### src/rtl/btn_press_decoder.sv
// btn_press_decoder: turns the debounced button level into press, release,
// long-press and auto-repeat pulses, a held level and a wrapping press count.
//   clk, rst      : clock and synchronous active-high reset
//   btn           : debounced, clk-synchronous button level
//   press         : 1-cycle pulse on an accepted rising edge
//   release_pulse : 1-cycle pulse on the falling edge after a press
//   long_press    : 1-cycle pulse when the hold reaches LONG_CYCLES
//   repeat_pulse  : 1-cycle pulse every REPEAT_CYCLES after long_press
//   held          : high while the press is active
//   press_count   : accepted presses modulo 2^CNT_W
// "release" and "repeat" are reserved words, hence the _pulse suffix.
module btn_press_decoder #(
  parameter int unsigned LONG_CYCLES   = 25_000_000,
  parameter int unsigned REPEAT_CYCLES = 5_000_000,
  parameter int unsigned CNT_W         = 8
) (
  input  logic             clk,
  input  logic             rst,
  input  logic             btn,
  output logic             press,
  output logic             release_pulse,
  output logic             long_press,
  output logic             repeat_pulse,
  output logic             held,
  output logic [CNT_W-1:0] press_count
);

  localparam int unsigned MAX_C = (LONG_CYCLES > REPEAT_CYCLES) ? LONG_CYCLES : REPEAT_CYCLES;
  localparam int unsigned HW    = (MAX_C > 1) ? $clog2(MAX_C) : 1;
  localparam logic [HW-1:0] LONG_LAST   = HW'(LONG_CYCLES - 1);
  localparam logic [HW-1:0] REPEAT_LAST = HW'(REPEAT_CYCLES - 1);

  typedef enum logic [1:0] {IDLE, HOLD, RPT} state_t;

  state_t           state, state_n;
  logic [HW-1:0]    cnt, cnt_n;
  logic             armed, armed_n;
  logic             press_n, release_n, long_n, repeat_n, held_n;
  logic [CNT_W-1:0] count_n;

  always_ff @(posedge clk) begin
    if (rst) begin
      state         <= IDLE;
      cnt           <= '0;
      armed         <= 1'b0;
      press         <= 1'b0;
      release_pulse <= 1'b0;
      long_press    <= 1'b0;
      repeat_pulse  <= 1'b0;
      held          <= 1'b0;
      press_count   <= '0;
    end else begin
      state         <= state_n;
      cnt           <= cnt_n;
      armed         <= armed_n;
      press         <= press_n;
      release_pulse <= release_n;
      long_press    <= long_n;
      repeat_pulse  <= repeat_n;
      held          <= held_n;
      press_count   <= count_n;
    end
  end

  always_comb begin
    state_n   = state;
    cnt_n     = cnt;
    armed_n   = armed | ~btn;
    press_n   = 1'b0;
    release_n = 1'b0;
    long_n    = 1'b0;
    repeat_n  = 1'b0;
    held_n    = held;
    count_n   = press_count;
    case (state)
      IDLE: begin
        if (btn && armed) begin
          state_n = HOLD;
          press_n = 1'b1;
          held_n  = 1'b1;
          cnt_n   = '0;
          count_n = press_count + 1'b1;
        end
      end
      HOLD, RPT: begin
        // Release is tested first so a low sample at the threshold edge
        // suppresses long_press/repeat.
        if (!btn) begin
          state_n   = IDLE;
          release_n = 1'b1;
          held_n    = 1'b0;
          cnt_n     = '0;
        end else if (state == HOLD && cnt == LONG_LAST) begin
          state_n = RPT;
          long_n  = 1'b1;
          cnt_n   = '0;
        end else if (state == RPT && cnt == REPEAT_LAST) begin
          repeat_n = 1'b1;
          cnt_n    = '0;
        end else begin
          cnt_n = cnt + 1'b1;
        end
      end
      default: state_n = IDLE;
    endcase
  end

endmodule

### config.mk
export PLATFORM = asap7
export DESIGN_NAME = btn_press_decoder
export DESIGN_NICKNAME = d
export VERILOG_FILES = /design/src/rtl/btn_press_decoder.sv
export SDC_FILE = /design/constraint.sdc
export NUM_CORES = 1
export LEC_CHECK = 0
export BUFFER_PORTS_ARGS = -buffer_cell BUFx2_ASAP7_75t_R
export CAP_MARGIN = 25
export CORE_ASPECT_RATIO = 1.25
export CORE_MARGIN = 1.5
export CORE_UTILIZATION = 45
export CORNER = TC
export CTS_CLUSTER_SIZE = 24
export DETAILED_ROUTE_END_ITERATION = 10
export PLACE_DENSITY = 0.67
export REMOVE_ABC_BUFFERS = 1
export SLEW_MARGIN = 40
export SYNTH_ARGS = -nofsm -noshare
export SYNTH_HDL_FRONTEND = slang
export SYNTH_SLANG_ARGS = --single-unit
### constraint.sdc
# times in ps, capacitances in fF
create_clock -name clk -period 300 [get_ports clk]
set_clock_uncertainty 15 [all_clocks]
set_input_delay 60 -clock clk [delete_from_list [all_inputs] [get_ports clk]]
set_output_delay 60 -clock clk [all_outputs]
set_load 10 [all_outputs]
==> results of run 1 <==
==> area by class of cell <==
type,count,area (um^2),share of cell area
repair buffers,74,6.721,0.1681
inverters,27,1.225,0.03062
clock buffers,7,0.6853,0.01713
multi-input cells,152,17.38,0.4346
flip-flops and latches,41,11.96,0.2989
well taps,66,1.925,0.04812
clock inverters,1,0.1021,0.002552
==> power groups by stage <==
stage	Combinational (uW)	Clock, uW	Sequential (uW)
floorplan	17.2	0	172
global placement	28.6	0	171
detailed placement	28.7	0	171
CTS	31.8	96.4	164
global route	35.0	101	164
finish	33.7	95.3	164
==> path summary, 6_finish.rpt <==
path | from | to | slack, ps | depth (start not counted)
worst max-delay path | cnt[3]$_SDFFE_PP0P_ | cnt[20]$_SDFFE_PP0P_ | -13 | 7
worst max register to register | cnt[3]$_SDFFE_PP0P_ | cnt[20]$_SDFFE_PP0P_ | -13 | 7
worst min-delay path | rst | press$_SDFF_PP0_ | 9 | 2
worst min register to register | press_count[6]$_SDFFE_PP0P_ | press_count[6]$_SDFFE_PP0P_ | 52 | 2
==> metal layers <==
| metal | global-route usage | routed length [um] |
|---|---|---|
| M7 | 0 | 0 |
| M6 | 0 | 0 |
| M5 | 0.01326 | 8 |
| M4 | 0.01653 | 29 |
| M3 | 0.1237 | 305 |
| M2 | 0.1200 | 223 |
==> logic make-up (layout without fill, tap and decap cells) <==
group | after synthesis | count (layout) | share of synthesized area
AOI/OAI and AO/OA | 26 | 26 | 0.09652
xor gates and xnor gates | 17 | 17 | 0.08851
buffers and inverters | 36 | 109 | 0.07439
DFF | 41 | 41 | 0.3861
and+or+nand+nor | 108 | 109 | 0.3545
==> per-stage QoR <==
step                      setup WS (ps)  cells  hold slack, ps
after floorplan                  -69.55    219           42.41
after global placement           -21.75    348           54.22
after detailed placement         -23.43    348           54.46
after CTS                        -11.93    363           6.042
after global routing             -19.79    368           5.782
final                            -13.21    368           8.534
==> state kept, by name, summed over array words and instances, names as in the netlist <==
register / count
press: 1
held: 1
repeat_pulse: 1
armed: 1
press_count: 8
long_press: 1
state: 2
release_pulse: 1
cnt: 25
==> timing repair <==
action                                 4_1_cts  5_1_grt
resized for setup                            8        6
pin swaps                                   30       16
setup buffers                                4        5
gates cloned                                 3        0
endpoints found under the hold margin        0        0
setup endpoints to repair                   25       26
==> layout by cell type, fill, tap and decap left out, types with 3 or more instances in the layout <==
cell,netlist,layout
BUFx3,2,51
DFFHQNx1,41,41
INVx1,25,25
BUFx2,1,20
OR3x1,16,16
AND2x4,12,14
AND3x1,13,13
XOR2x2,10,10
OAI21x1,10,10
NOR2x1,9,8
OR4x1,8,8
OR2x2,8,8
NAND2x1,8,8
BUFx6f,5,8
OR5x1,7,7
OA211x2,7,7
AND3x2,7,7
OA21x2,6,6
XNOR2x2,6,6
AND2x2,7,5
AND4x1,4,4
AND5x1,5,3
NOR2x2,1,3
==> impl_metrics.env, run 1 <==
export IMPL_status="finished, violations left"
export IMPL_failed_checks="negative setup slack"
export IMPL_cp_end_kind="flop"
export IMPL_setup_tns_ps=-142.5
export IMPL_synth_flop_cell="DFFHQNx1"
export IMPL_cts_clk_slew_worst_paths_ps=41
export IMPL_die_area_um2=127.9
export IMPL_netlist_instances=228
export IMPL_antenna_left=0
export IMPL_syn_area_um2=30.97
export IMPL_root_buffer="BUFx2"
export IMPL_swShare=0.2564
export IMPL_yosysTopAreaCell="DFFHQNx1"
export IMPL_crit_buf_inv=2
export IMPL_fillers=361
export IMPL_yosysSeqAreaShare=0.3861
export IMPL_worstPathMaxFanout=5
export IMPL_path_delay_family="simple AND/OR/NAND/NOR gates"
export IMPL_critPathLaunchType="flop"
export IMPL_viasPerCell=5.995
export IMPL_power_frac_comb=0.115
export IMPL_drc_errors=0
export IMPL_final_cell_area_um2=39.99
export IMPL_io_pin_count=16
export IMPL_synth_most_common_cell="DFFHQNx1"
export IMPL_synth_commonest_cells="DFFHQNx1 (41), INVx1 (25), OR3x1 (16)"
export IMPL_utilization=0.6067
export IMPL_timing_final_crit_share=1.044
export IMPL_grt_pass1_wl_um=955
export IMPL_grt_usage=0.05681
export IMPL_drv_cap=0
export IMPL_synthArstFlopShare=0
export IMPL_max_slew_margin=0.8413
export IMPL_finalCriticalPeriod_ps=313.2
export IMPL_worst_pin_slew_ps=50.79
export IMPL_antenna_cells=0
export IMPL_cts_tree="done"
export IMPL_ir_drop_v=0.002181
export IMPL_area_growth_synth_to_final_pct=29.14
export IMPL_drt_initial_drc_count=54
export IMPL_ys_types=31
export IMPL_p_leak_uw=0.04426
export IMPL_cp_slowest_cell="DFFHQNx1"
export IMPL_slowest_delay_ps=61
export IMPL_drive_gt1_frac=0.5132
export IMPL_setup_violations_final=24
export IMPL_total_power_uw=292.9
export IMPL_nNetsFinal=304
export IMPL_die_h_um=12.27
export IMPL_grt_pass1_vias=2133
export IMPL_clkSinkCount=41
export IMPL_first_pass_iters=2
export IMPL_critPathKind="flop to flop"
export IMPL_die_width_um=10.42
export IMPL_worst_ep_arrival_time_ps=344
export IMPL_syn_mean_instance_area_um2=0.1358
export IMPL_grt_setup_unrepaired="yes"
export IMPL_crit_top_cell="OR3x1"
export IMPL_cts_hold_buffers=0
export IMPL_fmax_mhz=3193
export IMPL_port_buffer_count=15
export IMPL_grt_max_degree=15
export IMPL_pwr_share_seq=0.560
export IMPL_synth_seq_cells=41
export IMPL_row_count=33
export IMPL_gp_congestion=0.5333
export IMPL_synth_area_leaders="DFFHQNx1 (39%), AND2x4 (5.6%), XOR2x2 (5.2%)"
export IMPL_vias=2206
export IMPL_fin_ws_ps=-13.21
export IMPL_slew_violations=0
export IMPL_power_frac_clock=0.325
export IMPL_intPower_uw=217.7
export IMPL_detail_route_wl_per_cell_um=1.541
export IMPL_dpl_cell_area_um2=37.27
export IMPL_yosys_warnings=1
export IMPL_initial_core_util=0.4698
export IMPL_hold_violations=0
export IMPL_worstPathCellList="OR5x1 -> OR3x1 -> BUFx3 -> BUFx6f -> OR3x1 -> XOR2x2 -> AND2x4"
export IMPL_switchingPower_uw=75.09
export IMPL_wl_um=567
export IMPL_hold_path_class="input pin to flop"
export IMPL_cts_path_max_buffers=2
export IMPL_clk_latency_ps=57
export IMPL_yosys_area_top_type_share=0.3861
export IMPL_dp_hpwl_um=415.2
export IMPL_critPathRequiredTime_ps=331
export IMPL_power_density_nw_per_um2=7323
export IMPL_cts_htree_levels=2
export IMPL_cts_buffers=5
export IMPL_core_um2=65.92
export IMPL_grt_overflow=0
Power figures use the tool's default switching activity.
==> inputs of run 2 (changes only) <==
--- a/config.mk
+++ b/config.mk
@@ -7,15 +7,14 @@
 export LEC_CHECK = 0
 export BUFFER_PORTS_ARGS = -buffer_cell BUFx2_ASAP7_75t_R
 export CAP_MARGIN = 25
-export CORE_ASPECT_RATIO = 1.25
+export CORE_ASPECT_RATIO = 1.2
 export CORE_MARGIN = 1.5
 export CORE_UTILIZATION = 45
 export CORNER = TC
 export CTS_CLUSTER_SIZE = 24
 export DETAILED_ROUTE_END_ITERATION = 10
-export PLACE_DENSITY = 0.67
 export REMOVE_ABC_BUFFERS = 1
-export SLEW_MARGIN = 40
+export SLEW_MARGIN = 20
 export SYNTH_ARGS = -nofsm -noshare
 export SYNTH_HDL_FRONTEND = slang
 export SYNTH_SLANG_ARGS = --single-unit
==> constraint.sdc (replaced) <==
# times in ps, capacitances in fF
create_clock -name clk -period 310 [get_ports clk]
set_clock_uncertainty 15 [all_clocks]
set_input_delay 62 -clock clk [delete_from_list [all_inputs] [get_ports clk]]
set_output_delay 62 -clock clk [all_outputs]
set_load 10 [all_outputs]
==> run 2 against run 1 <==
The run still ends with negative setup slack unresolved. Global-route usage fell by 0.27 points. Wire length down 4.2%. Count of clock-buffer cells in the layout is 1 higher. Clock power grew 34%. Sequential power decreased by 3%. Register-to-register slack better by 7 ps. Die area about the same. Total power grew 7.9%.
==> impl_metrics.env, run 2 (same netlist as run 1, synthesis figures left out) <==
export IMPL_grt_overflow=0
export IMPL_grt_pass1_vias=2077
export IMPL_cts_path_max_buffers=2
export IMPL_nNetsFinal=292
export IMPL_worst_ep_arrival_time_ps=345
export IMPL_dpl_cell_area_um2=36.33
export IMPL_hold_violations=0
export IMPL_multi_input_area_um2=17.09
export IMPL_grt_pass1_wl_um=906
export IMPL_critPathRequiredTime_ps=339
export IMPL_io_pin_count=16
export IMPL_drive_gt1_frac=0.4897
export IMPL_ff_latch_area_um2=11.96
export IMPL_vias=2117
export IMPL_fmax_mhz=3164
export IMPL_p_leak_uw=0.04309
export IMPL_die_width_um=10.57
export IMPL_grt_max_degree=15
export IMPL_final_cell_mix="DFFHQNx1 (41), BUFx3 (39), INVx1 (24), BUFx2 (21), OR3x1 (16)"
export IMPL_die_area_um2=127.8
export IMPL_grt_busiest_layer="M3"
export IMPL_dp_hpwl_um=400.2
export IMPL_setup_violations_final=10
export IMPL_grt_m4_usage=0.01458
export IMPL_fillers=364
export IMPL_area_growth_synth_to_final_pct=26.32
export IMPL_detail_route_wl_per_cell_um=1.525
export IMPL_cp_slowest_cell="DFFHQNx1"
export IMPL_holdPathStages=2
export IMPL_timing_final_crit_share=1.020
export IMPL_layout_commonest_cell="DFFHQNx1"
export IMPL_cts_htree_levels=2
export IMPL_power_density_nw_per_um2=8076
export IMPL_total_power_uw=315.9
export IMPL_status="finished, violations left"
export IMPL_viasPerCell=5.947
export IMPL_place_inst=336
export IMPL_drc_errors=0
export IMPL_setup_tns_ps=-24.96
export IMPL_hold_start="rst"
export IMPL_failed_checks="negative setup slack"
export IMPL_worstPathCellList="OR4x1 -> OR3x1 -> OR2x2 -> OR5x1 -> XOR2x2 -> AND2x4"
export IMPL_r2r_slack_ps=-6
export IMPL_routed_wl_m3_um=283
export IMPL_drv_cap=0
export IMPL_worstPathMaxFanout=6
export IMPL_wl_um=543
export IMPL_drt_initial_drc_count=37
export IMPL_r2r_cells=6
export IMPL_critPathLaunchType="flop"
export IMPL_gp_congestion=0.5426
export IMPL_wl_m2_um=222
export IMPL_grt_setup_unrepaired="yes"
export IMPL_root_buffer="BUFx2"
export IMPL_cts_tree="done"
export IMPL_cts_clk_slew_worst_paths_ps=38
export IMPL_r2r_end="cnt[19]$_SDFFE_PP0P_"
export IMPL_antenna_left=0
export IMPL_route_m4_wl_um=27
export IMPL_regMostFlops="cnt"
export IMPL_row_count=33
export IMPL_global_route_usage_m2=0.1137
export IMPL_fin_cells=356
export IMPL_max_slew_margin=0.8407
export IMPL_clkSinkCount=41
export IMPL_clk_latency_ps=56
export IMPL_initial_core_util=0.4597
export IMPL_hold_path_class="input pin to flop"
export IMPL_slowest_delay_ps=73
export IMPL_ir_drop_v=0.004598
export IMPL_holdPathEnd="press$_SDFF_PP0_"
export IMPL_reg_largest_list="cnt (25), press_count (8), state (2)"
export IMPL_finalCriticalPeriod_ps=316.1
export IMPL_port_buffer_count=15
export IMPL_utilization=0.5807
export IMPL_grtUsagem3=0.1184
export IMPL_slew_violations=0
export IMPL_fin_ws_ps=-6.070
export IMPL_r2r_start="cnt[13]$_SDFFE_PP0P_"
export IMPL_critPathKind="flop to flop"
export IMPL_first_pass_iters=2
export IMPL_cts_buffers=5
export IMPL_cts_hold_buffers=0
export IMPL_die_h_um=12.09
export IMPL_worst_pin_slew_ps=50.98
export IMPL_cp_end_kind="flop"
export IMPL_grt_usage=0.05413
export IMPL_final_cell_area_um2=39.12
export IMPL_antenna_cells=0
export IMPL_core_um2=67.36
export IMPL_largest_reg_flops=25
==> run 2: area by class of cell <==
| type | instances | share of cell area |
|---|---|---|
| Clock buffer | 8 | 0.03094 |
| Inverter | 27 | 0.03131 |
| Multi-Input combinational cell | 152 | 0.4368 |
| Sequential cell | 41 | 0.3056 |
| Tap cell | 66 | 0.04920 |
| Timing Repair Buffer | 62 | 0.1461 |
==> run 2: metal layers <==
layer	up-vias	share of wire
M3	74	0.52
M5	0	0.017
M1	901	-
M6	0	0
M7	-	0
M4	10	0.050
M2	1132	0.41
==> run 2: worst max-delay path: cells and delay by family (launching register included) <==
family,cells,cell delay (ps)
AND/OR/NAND/NOR,5,181
XOR/XNOR,1,36
flip-flops,1,73
==> run 2: how the worst max path moves through the flow <==
stage / startpoint / endpoint / slack (ps) / cells past startpoint
floorplan: state[1]$_SDFFE_PP0P_ / cnt[17]$_SDFFE_PP0P_ / -60 / 5
global placement: btn / cnt[17]$_SDFFE_PP0P_ / -17 / 8
detailed placement: btn / cnt[17]$_SDFFE_PP0P_ / -17 / 8
CTS: state[1]$_SDFFE_PP0P_ / press_count[7]$_SDFFE_PP0P_ / -5 / 7
global route: cnt[0]$_SDFFE_PP0P_ / cnt[17]$_SDFFE_PP0P_ / -10 / 6
finish: cnt[13]$_SDFFE_PP0P_ / cnt[19]$_SDFFE_PP0P_ / -6 / 6
==> run 2: repair_timing <==
item	CTS	global route
endpoints found under the setup margin	22	21
resized for setup	9	0
gates cloned	3	0
pin swaps	24	12
setup buffers	8	1
hold endpoints to repair	0	0
==> run 2: metrics by stage <==
step	hold WS, ps	setup slack, ps
after CTS	6.990	-5.460
after detailed placement	54.92	-16.66
after floorplan	44.41	-59.55
final	8.421	-6.070
after global routing	3.853	-9.685
after global placement	54.35	-17.28
==> run 2: power by group <==
part           internal (uW)  total, uW  switching (uW)
Clock                   75.2        128            53.1
Combinational           12.8       28.4            15.6
Sequential               157        159            1.62
Total                    246        316            70.4
